File: config.mk
export PLATFORM = ihp-sg13g2
export DESIGN_NAME = debouncer_flat
export DESIGN_NICKNAME = d
export VERILOG_FILES = /design/src/rtl/debouncer_pkg.sv /design/src/rtl/debouncer_if.sv /design/src/rtl/debouncer_sample_gen.sv /design/src/rtl/debouncer.sv /design/src/flat_wrapper.sv
export SDC_FILE = /design/constraint.sdc
export NUM_CORES = 1
export LEC_CHECK = 0
export ABC_AREA = 1
export BUFFER_PORTS_ARGS = -buffer_cell sg13g2_buf_2
export CELL_PAD_IN_SITES_DETAIL_PLACEMENT = 0
export CELL_PAD_IN_SITES_GLOBAL_PLACEMENT = 1
export CORE_MARGIN = 20
export CORE_UTILIZATION = 47
export CTS_CLUSTER_DIAMETER = 120
export CTS_CLUSTER_SIZE = 8
export DETAILED_ROUTE_END_ITERATION = 8
export PLACE_DENSITY = 0.91
export SLEW_MARGIN = 0
export SYNTH_ARGS = -nofsm -noshare
export SYNTH_HDL_FRONTEND = slang
export SYNTH_HIERARCHICAL = 1
export SYNTH_SLANG_ARGS = --single-unit
File: constraint.sdc
create_clock -name clk -period 1.5 [get_ports clk]
set_input_delay 0 -clock clk [delete_from_list [all_inputs] [get_ports clk]]
set_output_delay 0 -clock clk [all_outputs]
set_load 0.05 [all_outputs]
File: src/rtl/debouncer_pkg.sv
// Shared defaults and width helper for the debouncer slice.
// Counter widths are derived from the maximum value each counter must hold.
package debouncer_pkg;

    localparam int unsigned def_width            = 1;
    localparam int unsigned def_sample_count_max = 25000;
    localparam int unsigned def_pulse_count_max  = 150;

    function automatic int unsigned cnt_width(input int unsigned n);
        return (n < 2) ? 1 : $clog2(n);
    endfunction

endpackage

File: src/rtl/debouncer_if.sv
// Bundle between the synchronizer side and the debounced consumers.
// The debouncer sits on the slave side.
interface debouncer_if #(
    parameter int unsigned width = 1
);

    logic [width-1:0] glitchy_signal;
    logic [width-1:0] debounced_signal;
    logic [width-1:0] debounced_rise;

    modport master (
        output glitchy_signal,
        input  debounced_signal,
        input  debounced_rise
    );

    modport slave (
        input  glitchy_signal,
        output debounced_signal,
        output debounced_rise
    );

endinterface

File: src/rtl/debouncer_sample_gen.sv
// Free-running sample timebase: one-cycle pulse every sample_count_max clocks.
// First pulse lands in cycle sample_count_max-1 after reset release.
module debouncer_sample_gen
    import debouncer_pkg::*;
#(
    parameter int unsigned sample_count_max = def_sample_count_max
) (
    input  logic clk,
    input  logic rst_n,
    output logic sample_pulse
);

    localparam int unsigned cw = cnt_width(sample_count_max);
    localparam logic [cw-1:0] last = cw'(sample_count_max - 1);

    logic [cw-1:0] sample_cnt;

    always_ff @(posedge clk or negedge rst_n) begin
        if (!rst_n) begin
            sample_cnt <= '0;
        end else if (sample_cnt == last) begin
            sample_cnt <= '0;
        end else begin
            sample_cnt <= sample_cnt + cw'(1);
        end
    end

    assign sample_pulse = (sample_cnt == last);

endmodule

File: src/rtl/debouncer.sv
// Per-bit debouncer: saturating count of consecutive high samples per bit,
// level when saturated, registered one-cycle pulse on each debounced rise.
module debouncer
    import debouncer_pkg::*;
#(
    parameter int unsigned width            = def_width,
    parameter int unsigned sample_count_max = def_sample_count_max,
    parameter int unsigned pulse_count_max  = def_pulse_count_max
) (
    input  logic       clk,
    input  logic       rst_n,
    debouncer_if.slave db
);

    localparam int unsigned sw = cnt_width(pulse_count_max + 1);
    localparam logic [sw-1:0] sat_max = sw'(pulse_count_max);

    logic             sample_pulse;
    logic [width-1:0] level;
    logic [width-1:0] prev_level;
    logic [width-1:0] rise_q;

    debouncer_sample_gen #(
        .sample_count_max(sample_count_max)
    ) u_sample_gen (
        .clk         (clk),
        .rst_n       (rst_n),
        .sample_pulse(sample_pulse)
    );

    for (genvar i = 0; i < int'(width); i++) begin : g_bit
        logic [sw-1:0] sat_cnt;

        // A low input clears at once, even on a sample cycle.
        always_ff @(posedge clk or negedge rst_n) begin
            if (!rst_n) begin
                sat_cnt <= '0;
            end else if (!db.glitchy_signal[i]) begin
                sat_cnt <= '0;
            end else if (sample_pulse && sat_cnt < sat_max) begin
                sat_cnt <= sat_cnt + sw'(1);
            end
        end

        assign level[i] = (sat_cnt == sat_max);
    end

    always_ff @(posedge clk or negedge rst_n) begin
        if (!rst_n) begin
            prev_level <= '0;
            rise_q     <= '0;
        end else begin
            prev_level <= level;
            rise_q     <= level & ~prev_level;
        end
    end

    assign db.debounced_signal = level;
    assign db.debounced_rise   = rise_q;

endmodule

File: src/flat_wrapper.sv
// flat-port wrapper written by rule: the top's interface ports become plain ports
module debouncer_flat import debouncer_pkg::*;
#(
    parameter int unsigned width            = def_width,
    parameter int unsigned sample_count_max = def_sample_count_max,
    parameter int unsigned pulse_count_max  = def_pulse_count_max
)
  (clk, rst_n, db_glitchy_signal, db_debounced_signal, db_debounced_rise);
  debouncer_if #(.width(width)) db_i ();
  input  logic clk;
  input  logic rst_n;
  input wire logic [$bits(db_i.glitchy_signal)-1:0] db_glitchy_signal;
  output wire logic [$bits(db_i.debounced_signal)-1:0] db_debounced_signal;
  output wire logic [$bits(db_i.debounced_rise)-1:0] db_debounced_rise;
  assign db_i.glitchy_signal = db_glitchy_signal;
  assign db_debounced_signal = db_i.debounced_signal;
  assign db_debounced_rise = db_i.debounced_rise;
  debouncer #(.width(width), .sample_count_max(sample_count_max), .pulse_count_max(pulse_count_max)) u_core (.clk(clk), .rst_n(rst_n), .db(db_i));
endmodule
# After elaboration in Yosys (flattened, before gate mapping)
# Cells that the tools add are included.
[op_classes]
add_sub_neg = 2
magnitude_cmp = 1
eq_ne = 3
mux = 3
n_bitwise = 2
reduce_logical = 1
[op_table]
columns = ["operator", "n"]
rows = [
  ["$mux W8", 2],
  ["$add A15 B1 Y15 const B", 1],
  ["$eq A15 B15 Y1 const B", 1],
  ["$mux W15", 1],
  ["$add A8 B1 Y8 const B", 1],
  ["$eq A8 B8 Y1 const B", 1],
  ["$lt A8 B8 Y1 const B", 1],
  ["$ne A2 B1 Y1 const B", 1],
  ["$and A1 B1 Y1", 1],
  ["$logic_and A1 B1 Y1", 1],
  ["$not A1 Y1", 1],
]
[totals]
register_bits = 25
in_bits = 3
out_inout_bits = 2

# Depth between registers and ports, before layout
# Gate-level depths: netlist of run 1.
[logic_depth]
depth_word = 4
mapped_depth = 10

# Hierarchy
# The synthesis of run 1 kept the hierarchy.
[modules_own_cells]
columns = ["module", "instances", "cells_each", "area_per_inst_um2", "seq_area_each_um2"]
rows = [
  ["debouncer_sample_gen", 1, 77, 1279.2, 734.8],
  ["debouncer", 1, 71, 976.1, 489.9],
]

# Worst setup path after synthesis of run 1
# Ideal clock, no wire load.
[synth_timing]
kind = "register to register"
startpoint = "reg u_core.u_sample_gen.sample_cnt[0]"
endpoint = "reg u_core.g_bit[0].sat_cnt[2]"
arrival_ns = 1.080
required_ns = 1.372
path_slack_ns = 0.292
path_stages_with_launch = 10
path_buffers = 0
period_less_slack_ns = 1.208
cell_sequence = "dfrbpq_1 > nand3_1 > inv_1 > nand4_1 > inv_1 > nor2b_2 > nand2_1 > nand2_2 > inv_1 > o21ai_1"
[synth_via]
elab_chain_len = 3
[synth_lines]
columns = ["element", "line", "rtl"]
rows = [
  ["start: declaration", "debouncer_sample_gen.sv:16", "logic [cw-1:0] sample_cnt;"],
  ["start signal: assignment", "debouncer_sample_gen.sv:24", "sample_cnt <= sample_cnt + cw'(1);"],
  ["$eq A15 B15 Y1", "debouncer_sample_gen.sv:28", "assign sample_pulse = (sample_cnt == last);"],
  ["net u_core.sample_pulse", "debouncer.sv:18", "logic sample_pulse;"],
  ["$logic_and A1 B1 Y1", "debouncer.sv:40", "end else if (sample_pulse && sat_cnt < sat_max) begin"],
  ["$ne A2 B1 Y1 (no line)", "n/a", ""],
  ["end signal: assignment", "debouncer.sv:41", "sat_cnt <= sat_cnt + sw'(1);"],
  ["end: declaration", "debouncer.sv:32", "logic [sw-1:0] sat_cnt;"],
]
# The timed path passes the listed nets, and every way through them passes these cells.
# A chain may end at the register's enable or synchronous reset.

# Worst setup path in the final report of run 1
[layout_timing]
startpoint = "reg u_core.u_sample_gen.sample_cnt[0]"
endpoint = "reg u_core.g_bit[0].sat_cnt[1]"
# The elaborated chain is that of the path after synthesis.

==> qor.tcl, run 1 <==
set qor(routedWlPerCell_um) 18.6
set qor(max_cap_violations) 0
set qor(antenna_violation_net_count_after_detailed_routing) 0
set qor(largest_net_degree_at_the_start_of_global_routing) 9
set qor(mapped_nets) 151
set qor(rsz_0062_raised_after_global_routing) {no}
set qor(total_standard_cell_area_after_synthesis_mm2) 0.00226
set qor(die-height_um) 109
set qor(grt_antenna_before_repair) 0
set qor(cts_tree) {done}
set qor(power_switching_mw) 0.156
set qor(insertion_delay_ns) 0.21
set qor(critPathLaunchType) {flop}
set qor(finish.cell_count_without_fillers) 168
set qor(max_fanout_violation_count) 0
set qor(worst-slew-pin-transition_ns) 0.216
set qor(ir_drop_uv) 9050
set qor(grt-ovfl-total) 0
set qor(hold_path_startpoint) {u_core/prev_level}
set qor(setup_viol) 0
set qor(headroom_to_the_max_slew_limit_pct) 91.4
set qor(layout-area-overhead-vs-synth_pct) 7.72
set qor(ios) 5
set qor(finalWorstPathRequiredPeriod_ns) 1.36
set qor(layout.filler_cells) 255
set qor(drc_errors) 0
set qor(cts.path.max_buffers) 2
set qor(syn_inst) 148
set qor(layout.nets) 170
set qor(groute.usage.overall_pct) 3.98
set qor(switching_part_of_the_total_power_pct) 14.0
set qor(design.die.area_mm2) 0.0119
set qor(cts_max_level) 2
set qor(place_congestion) 0.473
set qor(placement_rows) 17
set qor(cts_root_buf) {sg13g2_buf_2}
set qor(crit_arrival_ns) 1.44
set qor(vias_per_cell) 5.78
set qor(number_of_drc_markers_after_the_initial_detailed_route_iteration) 26
set qor(tapCellCount) 0
set qor(total_power_mw) 1.12
set qor(comb_power_share_pct) 1.8
set qor(place.detailed.hpwl_um) 2300
set qor(place_inst) 157
set qor(final-seq-area_mm2) 0.00122
set qor(start_util_pct) 51.1
set qor(final_common_cell) {sg13g2_inv_1}
set qor(yosysSeqAreaShare_pct) 54.3
set qor(crit_chain) {nand3_1 -> inv_1 -> nand4_1 -> inv_1 -> nor2b_2 -> nand2_1 -> nor2_1 -> nor2_1 -> nor2_1}
set qor(first_global_vias) 956
set qor(cts_buffers) 5
set qor(r2r_start) {u_core/u_sample_gen/sample_cnt[0]}
set qor(port_buffers) 4
set qor(power.sequential.fraction_pct) 78.9
set qor(critPathLaunch) {u_core/u_sample_gen/sample_cnt[0]}
set qor(cell_internal_pwr_mw) 0.960
set qor(end_kind) {flop}
set qor(design.core.area_mm2) 0.00441
set qor(finalHoldViolations) 0
set qor(max_freq_ghz) 0.736
set qor(route.vias.total) 971
set qor(cpMaxStageDelayCell) {sg13g2_dfrbpq_1}
set qor(seq_cells_post_synth) 25
set qor(status) {completed}
set qor(die_x_um) 109
set qor(fin_area_mm2) 0.00243
set qor(timing.reg2reg.setup_slack_ns) 0.14
set qor(worst_path_most_repeated_cell) {sg13g2_nor2_1}
set qor(post_route_cells_drive_above_1_share_pct) 11.9
set qor(clkSinkCount) 25
set qor(power.density_cell_area_mw_per_mm2) 459
set qor(count_of_warnings_emitted_by_yosys) 5
set qor(worstPathMaxFanout) 5
set qor(finalClockSkew_ns) 0.00888
set qor(multiInputGateArea_um2) 873
set qor(layout_common_cells) {sg13g2_inv_1 (32), sg13g2_dfrbpq_1 (25), sg13g2_nand2_1 (21)}
set qor(worst-setup-path-type) {reg -> reg}
set qor(fin_worst_hold_slack_ns) 0.254
set qor(grt_first_pass_wirelength_um) 5340
set qor(detail_route.first_pass.iterations) 4
set qor(share_clk_of_total_power_pct) 19.3
set qor(cp_slowest_stage_delay_ns) 0.25
set qor(aggregate_negative_setup_slack_ns) 0
set qor(placedInstanceArea_mm2) 0.00233
set qor(drt_wl_total_um) 3130
set qor(timing.critical_path.required_ns) 1.58
set qor(clk_pin_slew_ns) 0.07
set qor(power.leakage_nw) 130
set qor(layout_worst_path_cycle_share_pct) 90.6
set qor(synth.distinct_cells) 18
set qor(post_syn_area_per_cell_um2) 15.2
set qor(n_antenna_cell) 0
set qor(timing.final.max_slew_violations) 0
set qor(worst_hold_path_type) {reg -> reg}
synthesized netlist by cell type (all sizes together):
cell type	n	area [µm²]
nor2b	5	49.0
nor2	23	178
nor3	11	129
xor2	2	29.0
nand3	6	54.4
xnor2	4	58.1
nor4	2	21.8
nand2	24	185
dfrbpq	25	1220
a21oi	4	36.3
o21ai	4	36.3
nand4	8	87.1
and2	1	9.07
inv	29	158
state kept, by name, indices dropped and copies added, names as in the netlist:
register,cells
u_core/u_sample_gen/sample_cnt,15
u_core/prev_level,1
u_core/g_bit.sat_cnt,8
u_core/db.debounced_rise,1
cell families (layout without fill, tap and decap cells):
logic type	Yosys count	in the layout	share of synthesized area [%]
xor gates and xnor gates	6	6	3.86
DFF	25	25	54.3
buffers and inverters	29	49	7.00
AOI/OAI and AO/OA	8	8	3.22
and+or+nand+nor	80	80	31.6
worst paths after layout:
check                                               endpoint  cells past startpoint
setup / recovery                  u_core/g_bit[0].sat_cnt[1]                      9
hold / removal                      u_core/db.debounced_rise                      1
max in group asynchronous  u_core/u_sample_gen/sample_cnt[9]                      3
hold reg to reg                     u_core/db.debounced_rise                      1
setup reg to reg                  u_core/g_bit[0].sat_cnt[1]                      9
min in group asynchronous         u_core/g_bit[0].sat_cnt[6]                      2
critical path, delay by kind of cell (launching register included):
kind                   cells  cell delay, ns
AND/OR/NAND/NOR            7            0.85
buffers and inverters      2            0.15
flip-flops                 1            0.25
cell type report:
cell class	count	share of cell area (%)
repair buffers	12	4.63
clock inverters	3	0.672
clock buffers	5	1.87
multi-input cells	94	35.9
inverters	29	6.50
flip-flops and latches	25	50.4
power by group through the flow:
stage	logic [mW]	clock network [mW]	registers [mW]
after floorplan	0.00337	0	0.900
after detailed placement	0.0168	0	0.899
after global placement	0.0167	0	0.899
final	0.0197	0.216	0.880
after global routing	0.0220	0.247	0.877
after CTS	0.0185	0.223	0.880
through the flow:
step                      worst slack, ns  util, %
after detailed placement            0.166     52.8
after global routing               0.0125     55.1
after CTS                           0.116     54.5
final                               0.141     55.1
after floorplan                     0.292        -
after global placement              0.217     52.8
repair_timing:
item                                    in CTS  in global routing
endpoints found under the hold margin        3                  3
gates resized for setup                      0                  0
setup buffers                                0                  1
hold buffers                                 1                  1
endpoints found under the setup margin       0                  3
metal layers:
layer   wire length (µm)  GRT usage [%]  part of all wire, %  up-vias
Metal5                 0              0                    0        -
Metal4                 9              0                 0.29        0
Metal3              1310           6.28                   42        6
Metal2              1810           10.1                   58      441
Metal1                 -              -                    -      524
Power figures use the tool's default switching activity.
==> run 2, diff against run 1 <==
==> constraint.sdc (replaced) <==
create_clock -name clk -period 1.5 [get_ports clk]
set_input_delay 0.3 -clock clk [delete_from_list [all_inputs] [get_ports clk]]
set_output_delay 0.3 -clock clk [all_outputs]
set_load 0.05 [all_outputs]
==> run 2 against run 1 <==
  * Global-route usage hardly changed
  * Hold slack hardly changed
  * Worst setup slack better by 0.012 ns
  * Clock skew hardly changed
  * Sequential power hardly changed
  * Critical path depth stayed put
  * Total power is 0.30% lower
  * Final cell count is 1.2% lower
  * First-iteration DRC count is 62% higher
  * Sequential share of layout area is 0.69 points higher
==> qor.tcl, run 2 (same netlist as run 1, synthesis figures left out) <==
set qor(power.leakage_nw) 131 ;# was 130 nW
set qor(fin_area_mm2) 0.00240 ;# was 0.00243 mm²
set qor(end_kind) {flop} ;# unchanged
set qor(detail_route.first_pass.iterations) 4 ;# unchanged
set qor(finalClockSkew_ns) 0.00879 ;# was 0.00888 ns
set qor(place.detailed.hpwl_um) 2300 ;# unchanged
set qor(crit_arrival_ns) 1.43 ;# was 1.44 ns
set qor(place_inst) 157 ;# unchanged
set qor(max_freq_ghz) 0.742 ;# was 0.736 GHz
set qor(layout.nets) 168 ;# was 170
set qor(design.die.area_mm2) 0.0119 ;# unchanged
set qor(cts_buffers) 5 ;# unchanged
set qor(final_common_cell) {sg13g2_inv_1} ;# unchanged
set qor(grt-ovfl-total) 0 ;# unchanged
set qor(critical-path-top-delay-family) {simple AND/OR/NAND/NOR gates} ;# unchanged
set qor(die_x_um) 109 ;# unchanged
set qor(cts_max_level) 2 ;# unchanged
set qor(headroom_to_the_max_slew_limit_pct) 91.5 ;# was 91.4%
set qor(port_buffers) 4 ;# unchanged
set qor(route.vias.total) 965 ;# was 971
set qor(cts_root_buf) {sg13g2_buf_2} ;# unchanged
set qor(rsz_0062_raised_after_global_routing) {no} ;# unchanged
set qor(worst-slew-pin-transition_ns) 0.214 ;# was 0.216 ns
set qor(largest_reg_flops) 15 ;# unchanged
set qor(drc_errors) 0 ;# unchanged
set qor(vias_per_cell) 5.81 ;# was 5.78
set qor(layout.filler_cells) 258 ;# was 255
set qor(utilization_pct) 54.3 ;# was 55.1%
set qor(ir_drop_uv) 9040 ;# was 9050 µV
set qor(crit_chain) {nand3_1 -> inv_1 -> nand4_1 -> inv_1 -> nor2b_2 -> nand2_1 -> nor2_1 -> nor2_1 -> nor2_1} ;# unchanged
set qor(reg.largest.list) {u_core/u_sample_gen/sample_cnt x15, u_core/g_bit.sat_cnt x8} ;# unchanged
set qor(power_switching_mw) 0.155 ;# was 0.156 mW
set qor(n_antenna_cell) 0 ;# unchanged
set qor(number_of_drc_markers_after_the_initial_detailed_route_iteration) 42 ;# was 26
set qor(cts_tree) {done} ;# unchanged
set qor(layout-area-overhead-vs-synth_pct) 6.28 ;# was 7.72%
set qor(largest_net_degree_at_the_start_of_global_routing) 9 ;# unchanged
set qor(placedInstanceArea_mm2) 0.00233 ;# unchanged
set qor(tapCellCount) 0 ;# unchanged
set qor(finalWorstPathRequiredPeriod_ns) 1.35 ;# was 1.36 ns
set qor(clkSinkCount) 25 ;# unchanged
set qor(largest_register) {u_core/u_sample_gen/sample_cnt} ;# unchanged
set qor(grt_first_pass_wirelength_um) 5360 ;# was 5340 µm
set qor(drt_wl_total_um) 3110 ;# was 3130 µm
set qor(clk_pin_slew_ns) 0.07 ;# about the same
set qor(comb_power_share_pct) 1.5 ;# was 1.8%
set qor(start_util_pct) 51.1 ;# unchanged
set qor(critPathLaunchType) {flop} ;# unchanged
set qor(ios) 5 ;# unchanged
set qor(layout_worst_path_cycle_share_pct) 89.8 ;# was 90.6%
set qor(switching_part_of_the_total_power_pct) 13.9 ;# was 14.0%
set qor(worst_hold_path_type) {reg -> reg} ;# unchanged
set qor(cp_num_buf_inv) 2 ;# unchanged
set qor(setup_viol) 0 ;# unchanged
set qor(die-height_um) 109 ;# unchanged
set qor(place_congestion) 0.473 ;# unchanged
set qor(max_fanout_violation_count) 0 ;# unchanged
set qor(worst_path_most_repeated_cell) {sg13g2_nor2_1} ;# unchanged
set qor(first_global_vias) 955 ;# was 956
set qor(power.sequential.fraction_pct) 79.1 ;# was 78.9%
set qor(antenna_violation_net_count_after_detailed_routing) 0 ;# unchanged
set qor(routedWlPerCell_um) 18.7 ;# was 18.6 µm
set qor(groute.usage.overall_pct) 3.99 ;# was 3.98%
set qor(cts.path.max_buffers) 2 ;# unchanged
set qor(finalHoldViolations) 0 ;# unchanged
set qor(post_cts_resize_count) 0 ;# unchanged
set qor(design.core.area_mm2) 0.00441 ;# unchanged
set qor(post_route_cells_drive_above_1_share_pct) 12.0 ;# was 11.9%
set qor(layout_common_cells) {sg13g2_inv_1 (32), sg13g2_dfrbpq_1 (25), sg13g2_nand2_1 (21)} ;# unchanged
set qor(post_cts.repair.setup_buffers) 0 ;# unchanged
set qor(status) {completed} ;# unchanged
set qor(cpMaxStageDelayCell) {sg13g2_dfrbpq_1} ;# unchanged
set qor(share_clk_of_total_power_pct) 19.4 ;# was 19.3%
set qor(timing.critical_path.required_ns) 1.58 ;# about the same
set qor(multiInputGateArea_um2) 873 ;# unchanged
set qor(insertion_delay_ns) 0.21 ;# about the same
set qor(finish.cell_count_without_fillers) 166 ;# was 168
set qor(worst-setup-path-type) {reg -> reg} ;# unchanged
set qor(aggregate_negative_setup_slack_ns) 0 ;# unchanged
set qor(cp_slowest_stage_delay_ns) 0.25 ;# about the same
set qor(worstPathMaxFanout) 5 ;# unchanged
set qor(timing.final.max_slew_violations) 0 ;# unchanged
set qor(max_cap_violations) 0 ;# unchanged
set qor(power.density_cell_area_mw_per_mm2) 464 ;# was 459 mW/mm²
set qor(final-seq-area_mm2) 0.00122 ;# unchanged
set qor(grt_antenna_before_repair) 0 ;# unchanged
set qor(cts-hold-fix-buffers) 0 ;# was 1
set qor(placement_rows) 17 ;# unchanged
set qor(cell_internal_pwr_mw) 0.957 ;# was 0.960 mW
run 2: changes by cell type in the layout (fill, tap and decap cells not counted), sizes merged:
| cell | delta |
|---|---|
| dlygate4sd3 | -2 |
run 2: through the flow:
step / setup WS [ns] / hold WS, ns / power, mW
finish: 0.153 / 0.254 / 1.11
global route: 0.0125 / 0.267 / 1.14
detailed placement: 0.166 / 0.236 / 0.916
CTS: 0.116 / 0.259 / 1.12
floorplan: 0.292 / 0.223 / 0.903
global placement: 0.217 / 0.232 / 0.916
run 2: cell type report:
class	instances	area share, %
clock buffers	5	1.89
multi-input cells	94	36.4
inverters	29	6.59
flip-flops and latches	25	51.1
clock inverters	3	0.681
repair buffers	10	3.33
run 2: path summary, 6_finish.rpt:
path | from | to | slack [ns] | cells after the start
hold / removal | u_core/prev_level | u_core/db.debounced_rise | 0.25 | 1
hold reg to reg | u_core/prev_level | u_core/db.debounced_rise | 0.25 | 1
min in group asynchronous | rst_n | u_core/g_bit[0].sat_cnt[6] | 0.31 | 1
setup reg to reg | u_core/u_sample_gen/sample_cnt[0] | u_core/g_bit[0].sat_cnt[1] | 0.15 | 9
setup / recovery | u_core/u_sample_gen/sample_cnt[0] | u_core/g_bit[0].sat_cnt[1] | 0.15 | 9
max in group asynchronous | rst_n | u_core/u_sample_gen/sample_cnt[9] | 0.90 | 2
run 2: layer usage:
metal | share of wire, % | wire, µm | GRT usage, %
Metal5 | 0 | 0 | 0
Metal4 | 2.1 | 66 | 0
Metal3 | 42 | 1310 | 6.31
Metal2 | 56 | 1740 | 10.1
run 2: power groups by stage:
| stage | sequential, mW | combinational (mW) | clock [mW] |
|---|---|---|---|
| floorplan | 0.900 | 0.00337 | 0 |
| global placement | 0.899 | 0.0167 | 0 |
| detailed placement | 0.899 | 0.0168 | 0 |
| CTS | 0.880 | 0.0170 | 0.223 |
| global route | 0.877 | 0.0188 | 0.247 |
| finish | 0.880 | 0.0165 | 0.216 |
==> run 3, diff against run 2 <==
Settings changed: ABC_AREA 1 to default, CORE_UTILIZATION 47 to 30, PLACE_DENSITY 0.91 to 0.65.
==> run 3 against run 2 <==
  * Non-clock buffer count increased by 4
  * Die area grew 30%
  * Register-to-register slack lost 0.02 ns
  * Synthesized cell count fell by 22%
  * Sequential power up 0.8%
  * Critical path depth decreased by 1
  * Critical path type unchanged
  * Largest cell class unchanged
==> qor.tcl, run 3 <==
set qor(status) {completed} ;# unchanged
set qor(placedInstanceArea_mm2) 0.00222 ;# was 0.00233 mm²
set qor(final_common_cell) {sg13g2_dfrbpq_1} ;# was sg13g2_inv_1
set qor(worst-setup-path-type) {reg -> reg} ;# unchanged
set qor(setup_viol) 0 ;# unchanged
set qor(post_syn_area_per_cell_um2) 18.5 ;# was 15.2 µm²
set qor(rsz_0062_raised_after_global_routing) {no} ;# unchanged
set qor(layout_common_cells) {sg13g2_dfrbpq_1 (25), sg13g2_xnor2_1 (11)} ;# was sg13g2_inv_1 (32), sg13g2_dfrbpq_1 (25), sg13g2_nand2_1 (21)
set qor(first_global_vias) 874 ;# was 955
set qor(finalWorstPathRequiredPeriod_ns) 1.37 ;# was 1.35 ns
set qor(reg.largest.list) {u_core/u_sample_gen/sample_cnt x15, u_core/g_bit.sat_cnt x8} ;# unchanged
set qor(timing.final.max_slew_violations) 0 ;# unchanged
set qor(finalClockSkew_ns) 0.00367 ;# was 0.00879 ns
set qor(place_congestion) 0.468 ;# was 0.473
set qor(placement_rows) 21 ;# was 17
set qor(fin_area_mm2) 0.00235 ;# was 0.00240 mm²
set qor(synth_top_flop_cell) {sg13g2_dfrbpq_1} ;# unchanged
set qor(fin_worst_hold_slack_ns) 0.236 ;# was 0.254 ns
set qor(finalHoldViolations) 0 ;# unchanged
set qor(crit_arrival_ns) 1.45 ;# was 1.43 ns
set qor(utilization_pct) 35.2 ;# was 54.3%
set qor(total_standard_cell_area_after_synthesis_mm2) 0.00214 ;# was 0.00226 mm²
set qor(antenna_violation_net_count_after_detailed_routing) 0 ;# unchanged
set qor(number_of_drc_markers_after_the_initial_detailed_route_iteration) 33 ;# was 42
set qor(critPathLaunchType) {flop} ;# unchanged
set qor(worst_hold_path_type) {reg -> reg} ;# unchanged
set qor(worst-slew-pin-transition_ns) 0.294 ;# was 0.214 ns
set qor(cpMaxStageDelayCell) {sg13g2_dfrbpq_1} ;# unchanged
set qor(route.vias.total) 846 ;# was 965
set qor(max_fanout_violation_count) 0 ;# unchanged
set qor(clk_pin_slew_ns) 0.05 ;# was 0.07 ns
set qor(die-height_um) 125 ;# was 109 µm
set qor(grt_first_pass_wirelength_um) 5030 ;# was 5360 µm
set qor(cts-hold-fix-buffers) 0 ;# unchanged
set qor(power.density_cell_area_mw_per_mm2) 504 ;# was 464 mW/mm²
set qor(layout-area-overhead-vs-synth_pct) 9.48 ;# was 6.28%
set qor(max_cap_violations) 0 ;# unchanged
set qor(port_buffers) 4 ;# unchanged
set qor(yosysSeqAreaShare_pct) 57.2 ;# was 54.3%
set qor(synthXorXnorAreaFrac_pct) 10.2 ;# was 3.86%
set qor(cts_tree) {done} ;# unchanged
set qor(grt_antenna_before_repair) 0 ;# unchanged
set qor(end_kind) {flop} ;# unchanged
set qor(routedWlPerCell_um) 21.8 ;# was 18.7 µm
set qor(worstPathMaxFanout) 5 ;# unchanged
set qor(yosys-top-cells-count) {sg13g2_dfrbpq_1 (25), sg13g2_xnor2_1 (11), sg13g2_nand2_1 (9), sg13g2_nor2_1 (9), sg13g2_a21oi_1 (8)} ;# was sg13g2_inv_1 (29), sg13g2_dfrbpq_1 (25), sg13g2_nand2_1 (21), sg13g2_nor2_1 (20), sg13g2_nand4_1 (8)
set qor(largest_net_degree_at_the_start_of_global_routing) 9 ;# unchanged
set qor(cts_max_level) 2 ;# unchanged
set qor(compound_cell_area_share_of_the_yosys_netlist_pct) 6.10 ;# was 3.22%
set qor(start_util_pct) 32.1 ;# was 51.1%
set qor(design.core.area_mm2) 0.00667 ;# was 0.00441 mm²
set qor(synth.mux.area_fraction_pct) 0.847 ;# was 0%
set qor(groute.usage.overall_pct) 2.90 ;# was 3.99%
set qor(clkSinkCount) 25 ;# unchanged
set qor(post_route_cells_drive_above_1_share_pct) 10.2 ;# was 12.0%
set qor(ir_drop_uv) 2520 ;# was 9040 µV
set qor(seq_cells_post_synth) 25 ;# unchanged
set qor(mapped_nets) 119 ;# was 151
set qor(n_antenna_cell) 0 ;# unchanged
set qor(netlist.top_cell.by_area) {sg13g2_dfrbpq_1} ;# unchanged
set qor(synth.distinct_cells) 25 ;# was 18
set qor(yosys.cell_count.top_type) {sg13g2_dfrbpq_1} ;# was sg13g2_inv_1
set qor(layout.nets) 139 ;# was 168
set qor(design.die.area_mm2) 0.0155 ;# was 0.0119 mm²
set qor(cp_slowest_stage_delay_ns) 0.23 ;# was 0.25 ns
set qor(drc_errors) 0 ;# unchanged
set qor(place.detailed.hpwl_um) 2180 ;# was 2300 µm
set qor(ios) 5 ;# unchanged
set qor(cts.path.max_buffers) 2 ;# unchanged
set qor(power.leakage_nw) 277 ;# was 131 nW
set qor(post-place-ws_ns) -0.0395 ;# was 0.166 ns
set qor(largest_reg_flops) 15 ;# unchanged
set qor(layout_worst_path_cycle_share_pct) 91.1 ;# was 89.8%
set qor(largest_register) {u_core/u_sample_gen/sample_cnt} ;# unchanged
set qor(yosys-top-cells-area) {sg13g2_dfrbpq_1 (57%), sg13g2_xnor2_1 (7.5%), sg13g2_a21oi_1 (3.4%)} ;# was sg13g2_dfrbpq_1 (54%), sg13g2_inv_1 (7.0%), sg13g2_nand2_1 (6.8%)
set qor(synth_top_cell_area_share_pct) 57.2 ;# was 54.3%
set qor(post_synth_and_or_nand_nor_area_fraction_pct) 23.9 ;# was 31.6%
set qor(cts_buffers) 5 ;# unchanged
set qor(vias_per_cell) 6.18 ;# was 5.81
set qor(detail_route.first_pass.iterations) 4 ;# unchanged
set qor(grt-ovfl-total) 0 ;# unchanged
set qor(drt_wl_total_um) 2980 ;# was 3110 µm
set qor(cts_root_buf) {sg13g2_buf_4} ;# was sg13g2_buf_2
set qor(count_of_warnings_emitted_by_yosys) 5 ;# unchanged
set qor(die_x_um) 125 ;# was 109 µm
set qor(setup_ws_ns) 0.133 ;# was 0.153 ns
set qor(place_inst) 126 ;# was 157
set qor(finish.cell_count_without_fillers) 137 ;# was 166
set qor(aggregate_negative_setup_slack_ns) 0 ;# unchanged
set qor(max_freq_ghz) 0.732 ;# was 0.742 GHz
set qor(synth_comb_area_leader) {simple AND/OR/NAND/NOR gates} ;# unchanged
set qor(total_power_mw) 1.18 ;# was 1.11 mW
set qor(tapCellCount) 0 ;# unchanged
set qor(syn_inst) 116 ;# was 148
set qor(crit_chain) {nand3_1 -> nor4_2 -> and2_1 -> nand4_1 -> buf_2 -> nor4_1 -> xnor2_1 -> nor2_1} ;# was nand3_1 -> inv_1 -> nand4_1 -> inv_1 -> nor2b_2 -> nand2_1 -> nor2_1 -> nor2_1 -> nor2_1
set qor(headroom_to_the_max_slew_limit_pct) 88.3 ;# was 91.5%
set qor(timing.critical_path.required_ns) 1.58 ;# about the same
set qor(insertion_delay_ns) 0.19 ;# was 0.21 ns
run 3: final cells by class:
| type | instances | area (µm²) |
|---|---|---|
| inverters | 6 | 32.7 |
| flip-flops and latches | 25 | 1220 |
| multi-input cells | 84 | 889 |
| repair buffers | 14 | 111 |
| fillers | 431 | 4320 |
| clock buffers | 5 | 72.6 |
| clock inverters | 3 | 16.3 |
run 3: critical path, delay by kind of cell, from the launching register on:
family	cells	cell delay [ns]
DFF	1	0.23
and+or+nand+nor	6	0.77
xor gates and xnor gates	1	0.13
buffers and inverters	1	0.11
run 3: routing by layer:
metal	track usage, %	vias to the layer above	wire [µm]
Metal3	4.69	4	1330
Metal2	7.22	378	1630
Metal1	-	464	-
Metal4	0	0	24
Metal5	0	-	0
run 3: report_power, final:
group	switching [mW]	total (mW)	internal [mW]
Sequential	0.000000000000000352	0.887	0.887
Combinational	0.0108	0.0139	0.00304
Clock	0.153	0.283	0.129
run 3: final timing paths:
path | slack, ns | depth (start not counted) | end | from
worst max register to register | 0.13 | 8 | u_core/g_bit[0].sat_cnt[6] | u_core/u_sample_gen/sample_cnt[1]
min in group asynchronous | 0.34 | 1 | u_core/g_bit[0].sat_cnt[7] | rst_n
worst min-delay path | 0.24 | 1 | u_core/db.debounced_rise | u_core/prev_level
worst max-delay path | 0.13 | 8 | u_core/g_bit[0].sat_cnt[6] | u_core/u_sample_gen/sample_cnt[1]
worst min register to register | 0.24 | 1 | u_core/db.debounced_rise | u_core/prev_level
max in group asynchronous | 0.86 | 2 | u_core/u_sample_gen/sample_cnt[6] | rst_n
run 3: cell families (layout without fill, tap and decap cells):
family,count (synthesis),count (layout)
xor gates and xnor gates,15,15
muxes,1,1
AOI/OAI and AO/OA,14,14
DFF,25,25
buffers and inverters,7,28
and+or+nand+nor,54,54
run 3: what timing repair did:
| action | 4_1_cts | 5_1_grt |
|---|---|---|
| resized for setup | 0 | 1 |
| setup endpoints to repair | 2 | 6 |
| pin swaps | 1 | 1 |
| setup buffers | 2 | 1 |
